<file path="src/rtl/timer_counter_bank_if.sv">
// Bus bundle for timer_counter_bank: register strobes, registered read data and per-channel irq.
// The slave modport is the timer bank; the master modport is the bus controller.
interface timer_counter_bank_if #(
    parameter int NUM_CHANNELS        = 4,
    parameter int TIMER_COUNTER_WIDTH = 8
);
    logic [$clog2(NUM_CHANNELS)+1:0]  addr;
    logic                             wr_en;
    logic [TIMER_COUNTER_WIDTH-1:0]   wr_data;
    logic                             rd_en;
    logic [TIMER_COUNTER_WIDTH-1:0]   rd_data;
    logic [NUM_CHANNELS-1:0]          irq;

    modport master (
        output addr, wr_en, wr_data, rd_en,
        input  rd_data, irq
    );

    modport slave (
        input  addr, wr_en, wr_data, rd_en,
        output rd_data, irq
    );
endinterface

</file>
<file path="src/rtl/timer_counter_bank.sv">
// Bank of memory-mapped prescaled up/down timer/counters with auto-reload and sticky irq flags.
// Define TIMER_COUNTER_ONESHOT_EN to add CTRL bit4 (oneshot: stop the channel on its wrap tick).
module timer_counter_bank #(
    parameter int NUM_CHANNELS        = 4,
    parameter int TIMER_COUNTER_WIDTH = 8
) (
    input  logic                  clk,
    input  logic                  rst_n,
    timer_counter_bank_if.slave   bus
);
    localparam int W = TIMER_COUNTER_WIDTH;

    logic [W-1:0] max_q    [NUM_CHANNELS];
    logic [W-1:0] max_d    [NUM_CHANNELS];
    logic [W-1:0] period_q [NUM_CHANNELS];
    logic [W-1:0] period_d [NUM_CHANNELS];
    logic [W-1:0] pre_q    [NUM_CHANNELS];
    logic [W-1:0] pre_d    [NUM_CHANNELS];
    logic [W-1:0] count_q  [NUM_CHANNELS];
    logic [W-1:0] count_d  [NUM_CHANNELS];

    logic [NUM_CHANNELS-1:0] en_q, en_d;
    logic [NUM_CHANNELS-1:0] dir_q, dir_d;
    logic [NUM_CHANNELS-1:0] flag_q, flag_d;
    logic [NUM_CHANNELS-1:0] ie_q, ie_d;
`ifdef TIMER_COUNTER_ONESHOT_EN
    logic [NUM_CHANNELS-1:0] os_q, os_d;
`endif

    logic [W-1:0] rd_data_q, rd_mux;
    logic [4:0]   chan;
    logic [1:0]   off;
    logic         chan_ok;

    assign chan    = 5'(bus.addr >> 2);
    assign off     = bus.addr[1:0];
    assign chan_ok = (chan < 5'(NUM_CHANNELS));

    always_comb begin : next_state
        logic sel, wr_ctrl, wr_per, wr_cnt, tick, wrap;
        max_d    = max_q;
        period_d = period_q;
        pre_d    = pre_q;
        count_d  = count_q;
        en_d     = en_q;
        dir_d    = dir_q;
        flag_d   = flag_q;
        ie_d     = ie_q;
`ifdef TIMER_COUNTER_ONESHOT_EN
        os_d     = os_q;
`endif
        for (int c = 0; c < NUM_CHANNELS; c++) begin
            sel     = bus.wr_en && chan_ok && (chan == 5'(c));
            wr_ctrl = sel && (off == 2'd1);
            wr_per  = sel && (off == 2'd2);
            wr_cnt  = sel && (off == 2'd3);
            tick    = en_q[c] && (pre_q[c] == period_q[c]);
            // a COUNT write swallows a coincident tick, including its flag
            wrap    = tick && !wr_cnt &&
                      (dir_q[c] ? (count_q[c] == '0) : (count_q[c] == max_q[c]));

            if (sel && (off == 2'd0)) max_d[c] = bus.wr_data;
            if (wr_per) period_d[c] = bus.wr_data;

            if (wr_per || wr_cnt)   pre_d[c] = '0;
            else if (en_q[c])       pre_d[c] = tick ? '0 : pre_q[c] + W'(1);

            if (wr_cnt)
                count_d[c] = bus.wr_data;
            else if (tick && dir_q[c])
                count_d[c] = (count_q[c] == '0) ? max_q[c] : count_q[c] - W'(1);
            else if (tick)
                count_d[c] = (count_q[c] == max_q[c]) ? '0 : count_q[c] + W'(1);

            if (wrap)                              flag_d[c] = 1'b1;
            else if (wr_ctrl && bus.wr_data[2])    flag_d[c] = 1'b0;

            if (wr_ctrl) begin
                en_d[c]  = bus.wr_data[0];
                dir_d[c] = bus.wr_data[1];
                ie_d[c]  = bus.wr_data[3];
`ifdef TIMER_COUNTER_ONESHOT_EN
                os_d[c]  = bus.wr_data[4];
            end else if (wrap && os_q[c]) begin
                en_d[c]  = 1'b0;
`endif
            end
        end
    end

    always_comb begin
        rd_mux = '0;
        for (int c = 0; c < NUM_CHANNELS; c++) begin
            if (chan_ok && (chan == 5'(c))) begin
                case (off)
                    2'd0: rd_mux = max_q[c];
`ifdef TIMER_COUNTER_ONESHOT_EN
                    2'd1: rd_mux = W'({os_q[c], ie_q[c], flag_q[c], dir_q[c], en_q[c]});
`else
                    2'd1: rd_mux = W'({ie_q[c], flag_q[c], dir_q[c], en_q[c]});
`endif
                    2'd2: rd_mux = period_q[c];
                    default: rd_mux = count_q[c];
                endcase
            end
        end
    end

    always_ff @(posedge clk or negedge rst_n) begin
        if (!rst_n) begin
            for (int c = 0; c < NUM_CHANNELS; c++) begin
                max_q[c]    <= '0;
                period_q[c] <= '0;
                pre_q[c]    <= '0;
                count_q[c]  <= '0;
            end
            en_q      <= '0;
            dir_q     <= '0;
            flag_q    <= '0;
            ie_q      <= '0;
`ifdef TIMER_COUNTER_ONESHOT_EN
            os_q      <= '0;
`endif
            rd_data_q <= '0;
        end else begin
            max_q    <= max_d;
            period_q <= period_d;
            pre_q    <= pre_d;
            count_q  <= count_d;
            en_q     <= en_d;
            dir_q    <= dir_d;
            flag_q   <= flag_d;
            ie_q     <= ie_d;
`ifdef TIMER_COUNTER_ONESHOT_EN
            os_q     <= os_d;
`endif
            if (bus.rd_en) rd_data_q <= rd_mux;
        end
    end

    assign bus.rd_data = rd_data_q;
    assign bus.irq     = flag_q & ie_q;

endmodule

</file>
<file path="src/flat_wrapper.sv">
// flat-port wrapper written by rule: the top's interface ports become plain ports
module timer_counter_bank_flat 
#(
    parameter int NUM_CHANNELS        = 4,
    parameter int TIMER_COUNTER_WIDTH = 8
)
  (clk, rst_n, bus_addr, bus_wr_en, bus_wr_data, bus_rd_en, bus_rd_data, bus_irq);
  timer_counter_bank_if #(.NUM_CHANNELS(NUM_CHANNELS), .TIMER_COUNTER_WIDTH(TIMER_COUNTER_WIDTH)) bus_i ();
  input  logic clk;
  input  logic rst_n;
  input wire logic [$bits(bus_i.addr)-1:0] bus_addr;
  input wire logic [$bits(bus_i.wr_en)-1:0] bus_wr_en;
  input wire logic [$bits(bus_i.wr_data)-1:0] bus_wr_data;
  input wire logic [$bits(bus_i.rd_en)-1:0] bus_rd_en;
  output wire logic [$bits(bus_i.rd_data)-1:0] bus_rd_data;
  output wire logic [$bits(bus_i.irq)-1:0] bus_irq;
  assign bus_i.addr = bus_addr;
  assign bus_i.wr_en = bus_wr_en;
  assign bus_i.wr_data = bus_wr_data;
  assign bus_i.rd_en = bus_rd_en;
  assign bus_rd_data = bus_i.rd_data;
  assign bus_irq = bus_i.irq;
  timer_counter_bank #(.NUM_CHANNELS(NUM_CHANNELS), .TIMER_COUNTER_WIDTH(TIMER_COUNTER_WIDTH)) u_core (.clk(clk), .rst_n(rst_n), .bus(bus_i));
endmodule
</file>
<file path="config.mk">
export PLATFORM = ihp-sg13g2
export DESIGN_NAME = timer_counter_bank_flat
export DESIGN_NICKNAME = d
export VERILOG_FILES = /design/src/rtl/timer_counter_bank_if.sv /design/src/rtl/timer_counter_bank.sv /design/src/flat_wrapper.sv
export SDC_FILE = /design/constraint.sdc
export NUM_CORES = 1
export LEC_CHECK = 0
export BUFFER_PORTS_ARGS = -buffer_cell sg13g2_buf_2
export CORE_UTILIZATION = 55
export CTS_BUF_LIST = sg13g2_buf_16
export DETAILED_ROUTE_END_ITERATION = 8
export PLACE_DENSITY = 0.75
export SLEW_MARGIN = 20
export SYNTH_ARGS = -nofsm -noshare
export SYNTH_HDL_FRONTEND = slang
export SYNTH_SLANG_ARGS = --single-unit
</file>
<file path="constraint.sdc">
create_clock -name clk -period 3.05 [get_ports clk]
set_input_delay 0.305 -clock clk [delete_from_list [all_inputs] [get_ports clk]]
set_output_delay 0.305 -clock clk [all_outputs]
set_load 0.1 [all_outputs]
</file>
# ---- After elaboration in Yosys (flattened, before gate mapping)
# Index checks and enable logic that the tools add are counted.
dict set report word_totals {
  register_bits 152
  out_inout_bits 12
}
dict set report op_classes {
  n_reduce_logical 71
  n_addsub 12
  muxes 52
  n_eq_ne 14
  magnitude_cmp 1
  bitwise 1
}
# cell n
set op_table {}
lappend op_table {{two-way mux 8 bit} 36}
lappend op_table {{one-hot mux 8 bit (3 select lines)} 4}
lappend op_table {{adder 8 x 1 -> 8 bit (second input constant)} 8}
lappend op_table {{equality test 8 bit} 8}
lappend op_table {{logical AND 1 bit} 45}
lappend op_table {{zero test 8 bit} 4}
lappend op_table {{subtractor 8 x 1 -> 8 bit (second input constant)} 4}
lappend op_table {{nonzero test 2 bit} 8}
lappend op_table {{two-way mux 1 bit} 12}
lappend op_table {{nonzero test 3 bit} 4}
lappend op_table {{equality test 2 bit (second input constant)} 4}
lappend op_table {{zero test 5 bit} 1}
lappend op_table {{bitwise AND 4 bit} 1}
lappend op_table {{equality test 2 x 1 -> 1 bit (second input constant)} 2}
lappend op_table {{zero test 1 bit} 4}
lappend op_table {{logical OR 1 bit} 4}
lappend op_table {{less-than comparator 2 x 3 -> 1 bit (second input constant)} 1}
lappend op_table {{zero test 2 bit} 1}

# ---- Longest topological paths before layout
# Gate-level depths: netlist of the first run.
dict set report logic_depth {
  depth_word 8
  ltp_mapped 9
  depth_no_buf 6
}

# ---- Worst setup path after synthesis of the first run
# Ideal clock, no wire load.
dict set report synth_timing {
  path_type {input to register}
  startpoint {in bus_addr[1]}
  endpoint {reg u_core.rd_data_q[1] (netlist: u_core.bus.rd_data[1])}
  path_slack_ns 1.700
  n_path_buf 3
  arrival_ns 1.224
  path_stages 6
  cell_sequence {buf_2 -> buf_4 -> buf_4 -> mux4_1 -> mux4_1 -> mux2_1}
}
dict set report synth_via {
  elab_chain_cells 6
}
# item line
set synth_lines {}
lappend synth_lines {{from (decl)} flat_wrapper.sv:11} ;# input wire logic [$bits(bus_i.addr)-1:0] bus_addr;
lappend synth_lines {{equality test 2 bit, or another cell as far along} timer_counter_bank.sv:95} ;# case (off)
lappend synth_lines {{one-hot mux 8 bit (3 select lines)} timer_counter_bank.sv:95}
lappend synth_lines {{two-way mux 8 bit (3 in a row)} timer_counter_bank.sv:94} ;# if (chan_ok && (chan == 5'(c))) begin
lappend synth_lines {{two-way mux 8 bit (*)} timer_counter_bank.sv:94}
lappend synth_lines {{to (signal assigned)} timer_counter_bank.sv:137} ;# if (bus.rd_en) rd_data_q <= rd_mux;
lappend synth_lines {{to (decl)} timer_counter_bank.sv:30} ;# logic [W-1:0] rd_data_q, rd_mux;
# Mark *: on every way between the ends. The rest lies on a longest branch, timed or not.
# A chain may end at the register's enable or synchronous reset.

# ---- Worst setup path after layout of the first run
dict set report layout_timing {
  startpoint {in bus_addr[1]}
  endpoint {reg u_core.period_q[3] (netlist bit)}
}
dict set report layout_via {
  elab_chain_cells 2
}
# item line
set layout_lines {}
lappend layout_lines {{equality test 2 bit} timer_counter_bank.sv:55} ;# wr_per = sel && (off == 2'd2);
lappend layout_lines {{logical AND 1 bit} timer_counter_bank.sv:55}
lappend layout_lines {{to (signal assigned)} timer_counter_bank.sv:127} ;# period_q <= period_d;
lappend layout_lines {{to (decl)} timer_counter_bank.sv:15} ;# logic [W-1:0] period_q [NUM_CHANNELS];
# Every way passes these cells.

==> results.toml, run 1 <==
[routing]
firstDrtPassIters = 6
drt_iter0_markers = 527
routed_wl_mm = 36.9
drc = 0
ant_nets = 0
detail_route.wl_per_cell_microns = 33.6
dr_total_vias = 8000
avgViaCountPerCell = 7.30

[placed_design]
dp_hpwl_mm = 26.7
gp_congestion = 0.483
placed_cells = 1039
io_buffers = 27
dpl_cell_area_sq_um = 17600
place_ws_ps = 1070

[outcome]
status = "finished, violations left"
violations = "fanout limit"

[finish]
diodes = 0
final_common_cell = "dfrbpq_1"
drive_gt1_share_pct = 7.85
nets = 1106
final_core_util_pct = 62.4
mostFrequentLayoutCells = "dfrbpq_1 (152), buf_1 (102), mux2_1 (90)"
finalNonFillerCells = 1096
num-fill-cells = 1520
synthToLayoutAreaGrowth_pct = 12.0
final_area_sq_um = 19900

[sta]
setup_ws_ps = 1300
fin_setup_tns_ps = 0
drv_fanout = 1
rsz0062_at_grt = "false"
period_share_pct = 57.5
max_clock_freq_mhz = 570
skew_ps = 15.7
setup_viol = 0
slew_headroom_pct = 60.1
period_needed_ps = 1750
hold_viol = 0
worstMarginPinSlew_ps = 1000
drv_slew = 0

[worst_hold_path]
hold_path_startpoint = "bus_wr_data[1]"
hold_class = "input pin to flip-flop"

[global_routing]
grt_max_degree = 17
grt_pass1_wl_mm = 56.2
grt.total_usage_pct = 10.7
grt_pass1_vias = 7808
antenna_found_initial = 0
grt_overflow = 0

[floorplanning]
placeableCoreArea_sq_um = 31800
fp.dieW_microns = 215
num_rows = 47
start_util_pct = 55.8
die_area_sq_um = 46000
num_io_pins = 28
fp.dieH_microns = 215
num_tap_cells = 0

[synth]
synthCells = 1022
syn_avg_cell_area_sq_um = 17.4
synth_cell_type_count = 35
syn_area_sq_um = 17700
ys_seq_elements = 152
ys_warn_count = 1
syn_nets = 1038
ys_seq_area_share_pct = 42.0

[cts]
cts_sinks = 152
postCtsSetupRepairBufs = 0
hold_buffers = 0
postCtsResizedCells = 0
clk_path_buf_depth = 3
cts_made_buffers = 49
cts_root_buf = "buf_16"
insertion_delay_ps = 300
htreeDepth = 5
clk_pin_slew_ps = 20
cts_tree = "done"

[power]
leakagePower_nw = 900
powerDensity_nw_per_um2 = 462
ir_worst_vdd_mv = 6.06

[setup_path]
crit_fanout = 8
start_kind = "input pin"
required_ps = 3220
timing.rr.start = "u_core.pre_q[24]"
startpoint = "bus_addr[1]"
worst_setup_path_end_kind = "flip-flop"
arrival_ps = 1930
path_class = "input pin to flip-flop"

[job]
cap_violations = 0
==> synthesized netlist by cell type, drive strengths merged <==
cell      n  area [sq um]
dfrbpq  152          7450
buf     112          1120
mux2     90          1630
o21ai    73           662
nor2     72           523
xor2     66           958
nand2    62           454
xnor2    48           697
a22oi    43           466
a21oi    40           374
nand3    30           272
nor3     30           279
mux4     24           914
nand2b   24           218
a21o     21           267
inv      21           120
and2     20           181
nand4    20           218
nor4     20           272
or2      13           118
or3      10           127
a221oi    8           116
and4      8           116
nor2b     6          54.4
or4       4          58.1
and3      3          38.1
nand3b    2          25.4
==> path summary, 6_finish.rpt <==
| kind | to | depth (start not counted) | slack, ps |
|---|---|---|---|
| setup / recovery | u_core.period_q[3] | 5 | 1300 |
| hold / removal | u_core.max_q[25] | 3 | 200 |
| setup reg to reg | u_core.count_q[25] | 8 | 1420 |
| hold reg to reg | u_core.flag_q[1] | 2 | 320 |
| max in group asynchronous | u_core.count_q[23] | 4 | 1900 |
| min in group asynchronous | u_core.max_q[30] | 1 | 290 |
==> per-stage QoR <==
step / power [mW] / hold WS (ps)
2_1_floorplan: 5.55 / 275
3_3_place_gp: 5.87 / 294
3_5_place_dp: 5.92 / 308
4_1_cts: 9.14 / 176
5_1_grt: 9.50 / 195
6_report: 9.18 / 197
==> area by class of cell <==
class / instances / area [sq um] / area share [%]
Multi-Input combinational cell: 737 / 9040 / 45.5
Sequential cell: 152 / 7450 / 37.5
Clock buffer: 49 / 2220 / 11.2
Timing Repair Buffer: 129 / 985 / 4.96
Inverter: 21 / 120 / 0.603
Clock inverter: 8 / 43.5 / 0.219
==> registers in the layout, summed over array words and instances (netlist names) <==
name                flops
u_core.count_q         32
u_core.max_q           32
u_core.period_q        32
u_core.pre_q           32
u_core.bus.rd_data      8
u_core.dir_q            4
u_core.en_q             4
u_core.flag_q           4
u_core.ie_q             4
==> kinds of logic after synthesis <==
group / count (synthesis) / synth area share, %
flops: 152 / 42.0
buf+inv: 133 / 7.02
compound gates: 185 / 10.6
simple gates: 324 / 16.7
xor+xnor: 114 / 9.33
mux: 114 / 14.4
==> worst max-delay path, cell delays in order <==
cell     delay [ps]
buf_2           150
buf_1           250
nand4_1         430
nor2_1          530
mux2_1          260
==> power by group <==
group	internal, mW	switching, mW
registers	3.47	0.496
clock network	2.33	0.866
logic	0.941	1.07
total	6.75	2.43
==> per-layer routing <==
metal	vias to the layer above	track usage (%)	routed length, microns
Metal3	327	16.5	15800
Metal5	-	0	132
Metal4	13	0.125	1930
Metal1	3881	-	-
Metal2	3779	27.4	19000
Note: power is estimated with default switching activity, not from simulation.
==> run 2: changes to the inputs <==
Settings changed: ABC_AREA set to 1.
Clock period 3.05 ns to 1.8 ns, I/O delays scaled along.
==> results.toml, run 2 <==
[finish]
nets = 1435
multiInputGateArea_sq_um = 8840
diodes = 0
num-fill-cells = 1625
drive_gt1_share_pct = 9.33
seqCellArea_sq_um = 7450
synthToLayoutAreaGrowth_pct = 14.5
final_common_cell = "nand2_1"
finalNonFillerCells = 1425
final_core_util_pct = 63.6
mostFrequentLayoutCells = "nand2_1 (312), dfrbpq_1 (152), inv_1 (129)"

[synth]
synth_most_common_cell = "nand2_1"
synth_compound_area_share_pct = 13.5
synth_top_area_cell = "dfrbpq_1"
syn_avg_cell_area_sq_um = 13.3
synth_area_leaders = "dfrbpq_1 (42%), nand2_1 (13%), o21ai_1 (6.4%)"
ys_warn_count = 1
synth-xor-area-share_pct = 6.50
synth.area.mux_share_pct = 0
syn_nets = 1339
synth_cell_type_count = 30
ys_seq_area_share_pct = 42.2
synth_comb_area_leader = "simple AND/OR/NAND/NOR gates"
synth_ff_type = "dfrbpq_1"
yosys.area.top_type_share_pct = 42.2
yosys.area_share.simple_pct = 30.1
synthCells = 1323
synth_common_cells = "nand2_1 (312), dfrbpq_1 (152), o21ai_1 (124)"
syn_area_sq_um = 17600
ys_seq_elements = 152

[floorplanning]
placeableCoreArea_sq_um = 31700
fp.dieW_microns = 214
num_io_pins = 28
die_area_sq_um = 45800
start_util_pct = 55.6
num_tap_cells = 0
num_rows = 47
fp.dieH_microns = 214

[cts]
insertion_delay_ps = 290
hold_buffers = 0
cts_tree = "done"
cts_root_buf = "buf_16"
postCtsResizedCells = 0
clk_pin_slew_ps = 20
cts_sinks = 152
htreeDepth = 5
clk_path_buf_depth = 3
cts_made_buffers = 49
postCtsSetupRepairBufs = 0

[setup_path]
reg2reg_setup_slack_ps = 200
cp_common_cell = "nand2_1"
rr_worst_depth = 11
arrival_ps = 1770
path_cells = "inv_1, nand2_1, nand3_1, nor3_1, nand3_1, buf_1, nor2_1, nand2_1, nand3b_1, nand2_1, nand2_1"
timing.rr.start = "u_core.period_q[24]"
crit_fanout = 6
start_kind = "flip-flop"
worst_setup_path_end_kind = "flip-flop"
cpMaxStageDelayCell = "nand3_1"
slowest_delay_ps = 290
r2r_end = "u_core.count_q[26]"
required_ps = 1970
path_class = "flip-flop to flip-flop"

[global_routing]
grt_max_degree = 17
antenna_found_initial = 0
grt_overflow = 0
grt_pass1_vias = 9025
grt_pass1_wl_mm = 60.2
grt.total_usage_pct = 11.4

[placed_design]
io_buffers = 27
gp_congestion = 0.521
dp_hpwl_mm = 28.7
placed_cells = 1368

[worst_hold_path]
hold_class = "input pin to flip-flop"
hold_path_startpoint = "bus_wr_data[2]"
min_path_cells = 3
whs_endpoint = "u_core.period_q[18]"

[job]
cap_violations = 0

[sta]
period_needed_ps = 1600
worstMarginPinSlew_ps = 430
slew_headroom_pct = 82.8
fin_setup_tns_ps = 0
skew_ps = 3.07
hold_viol = 0
rsz0062_at_grt = "false"
drv_slew = 0
max_clock_freq_mhz = 624
drv_fanout = 1
setup_viol = 0
period_share_pct = 89.1

[routing]
avgViaCountPerCell = 6.52
firstDrtPassIters = 5
dr_total_vias = 9294
routed_wl_mm = 38.5
ant_nets = 0
detail_route.wl_per_cell_microns = 27.0
drt_iter0_markers = 643
drc = 0

[power]
ir_worst_vdd_mv = 7.35
swShare_pct = 27.2
p_switching_mw = 4.18
power.internal_mw = 11.2
p_total_mw = 15.3
combPwrFrac_pct = 20.8
seqPwrFrac_pct = 44.3
powerDensity_nw_per_um2 = 760
leakagePower_nw = 855
pwr-share-clk_pct = 34.9

[outcome]
status = "finished, violations left"
violations = "fanout limit"
[run 2: layout make-up]
cell class	instances	area share, %
multi-input combinational	976	43.8
sequential	152	36.9
clock buffer	49	11.0
timing repair buffer	116	4.71
inverter	124	3.37
clock inverter	8	0.216
[run 2: worst max-delay path: cells and delay by family (launching register included)]
kind / cells / cell delay, ps
simple gates: 9 / 1010
buf+inv: 2 / 250
flops: 1 / 220
[run 2: logic make-up (layout without fill, tap and decap cells)]
| logic type | count (synthesis) | after routing |
|---|---|---|
| buffers and inverters | 195 | 297 |
| XOR/XNOR | 79 | 79 |
| flip-flops | 152 | 152 |
| AO/OA/AOI/OAI | 248 | 248 |
| AND/OR/NAND/NOR | 649 | 649 |
[run 2: worst max path at each step]
stage / endpoint / slack (ps) / start / cells after the start
CTS: u_core.count_q[31] / 220 / u_core.period_q[24] / 11
detailed placement: u_core.bus.rd_data[2] / 230 / bus_addr[0] / 10
floorplan: u_core.count_q[13] / 620 / u_core.count_q[10] / 12
global route: u_core.count_q[27] / 50 / u_core.pre_q[26] / 11
global placement: u_core.bus.rd_data[5] / 220 / bus_addr[0] / 11
finish: u_core.count_q[26] / 200 / u_core.period_q[24] / 11
[run 2: power by group through the flow]
stage / registers, mW / clock network, mW / logic (mW)
after detailed placement: 6.79 / 0 / 3.11
after CTS: 6.78 / 5.37 / 3.15
final: 6.79 / 5.36 / 3.19
after floorplan: 6.34 / 0 / 2.86
after global routing: 6.89 / 5.52 / 3.56
after global placement: 6.79 / 0 / 3.03
[run 2: per-layer routing]
metal   global-route usage (%)  wire, microns  up-vias  part of all wire [%]
Metal5                       0             55        -                  0.14
Metal4                   0.396           2380        9                   6.2
Metal3                    18.4          17500      378                    45
Metal2                    27.6          18600     4254                    48
Metal1                       -              -     4653                     -
[run 2: stage by stage]
step	area, sq um	worst slack (ps)	hold slack (ps)
after floorplan	17600	625	277
after global routing	20200	50.3	70.9
final	20200	197	100
after global placement	17900	222	296
after detailed placement	17900	230	300
after CTS	20200	217	74.8
==> run 3: changes to the inputs <==
Settings changed: ABC_AREA 1 to unset, CELL_PAD_IN_SITES_DETAIL_PLACEMENT set to 2, CELL_PAD_IN_SITES_GLOBAL_PLACEMENT set to 2, CORE_MARGIN set to 24, CORE_UTILIZATION 55 to 44, PLACE_DENSITY 0.75 to 0.84.
==> results.toml, run 3 (synthesized netlist as in run 1, its figures left out) <==
[outcome]
status = "finished, violations left"
violations = "fanout limit"

[sta]
period_share_pct = 93.6
hold_viol = 0
skew_ps = 7.42
drv_fanout = 1
slew_headroom_pct = 81.0
drv_slew = 0
fin_setup_tns_ps = 0
setup_ws_ps = 116
max_clock_freq_mhz = 594
setup_viol = 0
worstMarginPinSlew_ps = 477
period_needed_ps = 1680
rsz0062_at_grt = "false"

[placed_design]
gp_congestion = 0.474
io_buffers = 27
placed_cells = 1062
dp_hpwl_mm = 32.5
place_ws_ps = 268

[cts]
postCtsSetupRepairBufs = 0
clk_path_buf_depth = 3
clk_pin_slew_ps = 20
hold_buffers = 0
cts_made_buffers = 49
cts_tree = "done"
postCtsResizedCells = 0
cts_sinks = 152
cts_root_buf = "buf_16"
insertion_delay_ps = 290
htreeDepth = 5

[routing]
avgViaCountPerCell = 7.87
detail_route.wl_per_cell_microns = 45.3
routed_wl_mm = 50.7
drc = 0
drt_iter0_markers = 659
firstDrtPassIters = 5
dr_total_vias = 8807
ant_nets = 0

[finish]
num-fill-cells = 2356
nets = 1129
diodes = 0
mostFrequentLayoutCells = "dfrbpq_1 (152), buf_1 (118), mux2_1 (90)"
drive_gt1_share_pct = 8.31
synthToLayoutAreaGrowth_pct = 13.1
finalNonFillerCells = 1119
final_common_cell = "dfrbpq_1"

[power]
combPwrFrac_pct = 23.2
powerDensity_nw_per_um2 = 801
ir_worst_vdd_mv = 20.1
power.internal_mw = 11.4
swShare_pct = 28.8
leakagePower_nw = 1330
p_switching_mw = 4.62
seqPwrFrac_pct = 42.7
pwr-share-clk_pct = 34.1

[setup_path]
worst_setup_path_end_kind = "flip-flop"
path_class = "flip-flop to flip-flop"
arrival_ps = 1830
start_kind = "flip-flop"
crit_fanout = 8
required_ps = 1940

[global_routing]
grt_pass1_vias = 8872
antenna_found_initial = 0
grt.total_usage_pct = 10.8
grt_overflow = 0
grt_pass1_wl_mm = 75.0
grt_max_degree = 17

[floorplanning]
start_util_pct = 45.0
die_area_sq_um = 61900
fp.dieH_microns = 249
num_tap_cells = 0
num_io_pins = 28
placeableCoreArea_sq_um = 39400
fp.dieW_microns = 249
num_rows = 52

[job]
cap_violations = 0

[worst_hold_path]
hold_class = "input pin to flip-flop"
==> run 3: cell types whose count changed in the layout (fill, tap and decap cells not counted), moves of 24 or more <==
cell     before  now
buf_1        78  118
nor2_1      113   72
o21ai_1     124   73
nand2_1     312   61
mux2_1        0   90
inv_1       129   28
xor2_1       32   66
mux4_1        0   24
nand3_1      79   30
==> run 3: stage by stage <==
| step | hold slack (ps) | util (%) | power (mW) | cell area (sq um) |
|---|---|---|---|---|
| global placement | 293 | 45.1 | 10.1 | 17800 |
| detailed placement | 302 | 45.1 | 10.3 | 17800 |
| CTS | 74.5 | 50.9 | 16.0 | 20100 |
| global route | 95.9 | 50.9 | 16.6 | 20100 |
| finish | 108 | 50.9 | 16.1 | 20100 |
| floorplan | 275 | - | 9.41 | 17700 |
==> run 3: final cells by class <==
type / instances / area [sq um] / area share [%]
multi-input combinational: 737 / 9040 / 45.1
sequential: 152 / 7450 / 37.1
clock buffer: 49 / 2220 / 11.1
timing repair buffer: 152 / 1180 / 5.91
inverter: 21 / 120 / 0.597
clock inverter: 8 / 43.5 / 0.217
==> run 3: power by group through the flow <==
stage               clock network [mW]  logic (mW)  registers, mW
floorplan                            0        3.01           6.40
global placement                     0        3.32           6.77
detailed placement                   0        3.44           6.81
CTS                               5.47        3.68           6.83
global route                      5.64        4.03           6.94
finish                            5.48        3.73           6.86
==> run 3: metal layers <==
layer | wire length (microns) | GRT usage [%] | share of wire, %
Metal2 | 27400 | 29.0 | 54
Metal5 | 37 | 0 | 0.073
Metal4 | 2910 | 0.504 | 5.7
Metal3 | 20300 | 15.1 | 40
==> run 3: path summary, 6_finish.rpt <==
check / startpoint / endpoint / slack (ps) / cells past startpoint
worst max-delay path: u_core.count_q[12] / u_core.count_q[13] / 120 / 7
worst min register to register: u_core.bus.rd_data[7] / u_core.bus.rd_data[7] / 310 / 2
max in group asynchronous: rst_n / u_core.pre_q[5] / 970 / 4
worst max register to register: u_core.count_q[12] / u_core.count_q[13] / 120 / 7
worst min-delay path: bus_wr_data[1] / u_core.max_q[9] / 110 / 3
min in group asynchronous: rst_n / u_core.count_q[12] / 190 / 1
==> run 3: critical path: stages (launching register included) <==
cell and delay (ps):
dfrbpq_1 270, xnor2_1 140, nand4_1 220, o21ai_1 310, buf_1 230, nor3_1 90, o21ai_1 140, a22oi_1 130
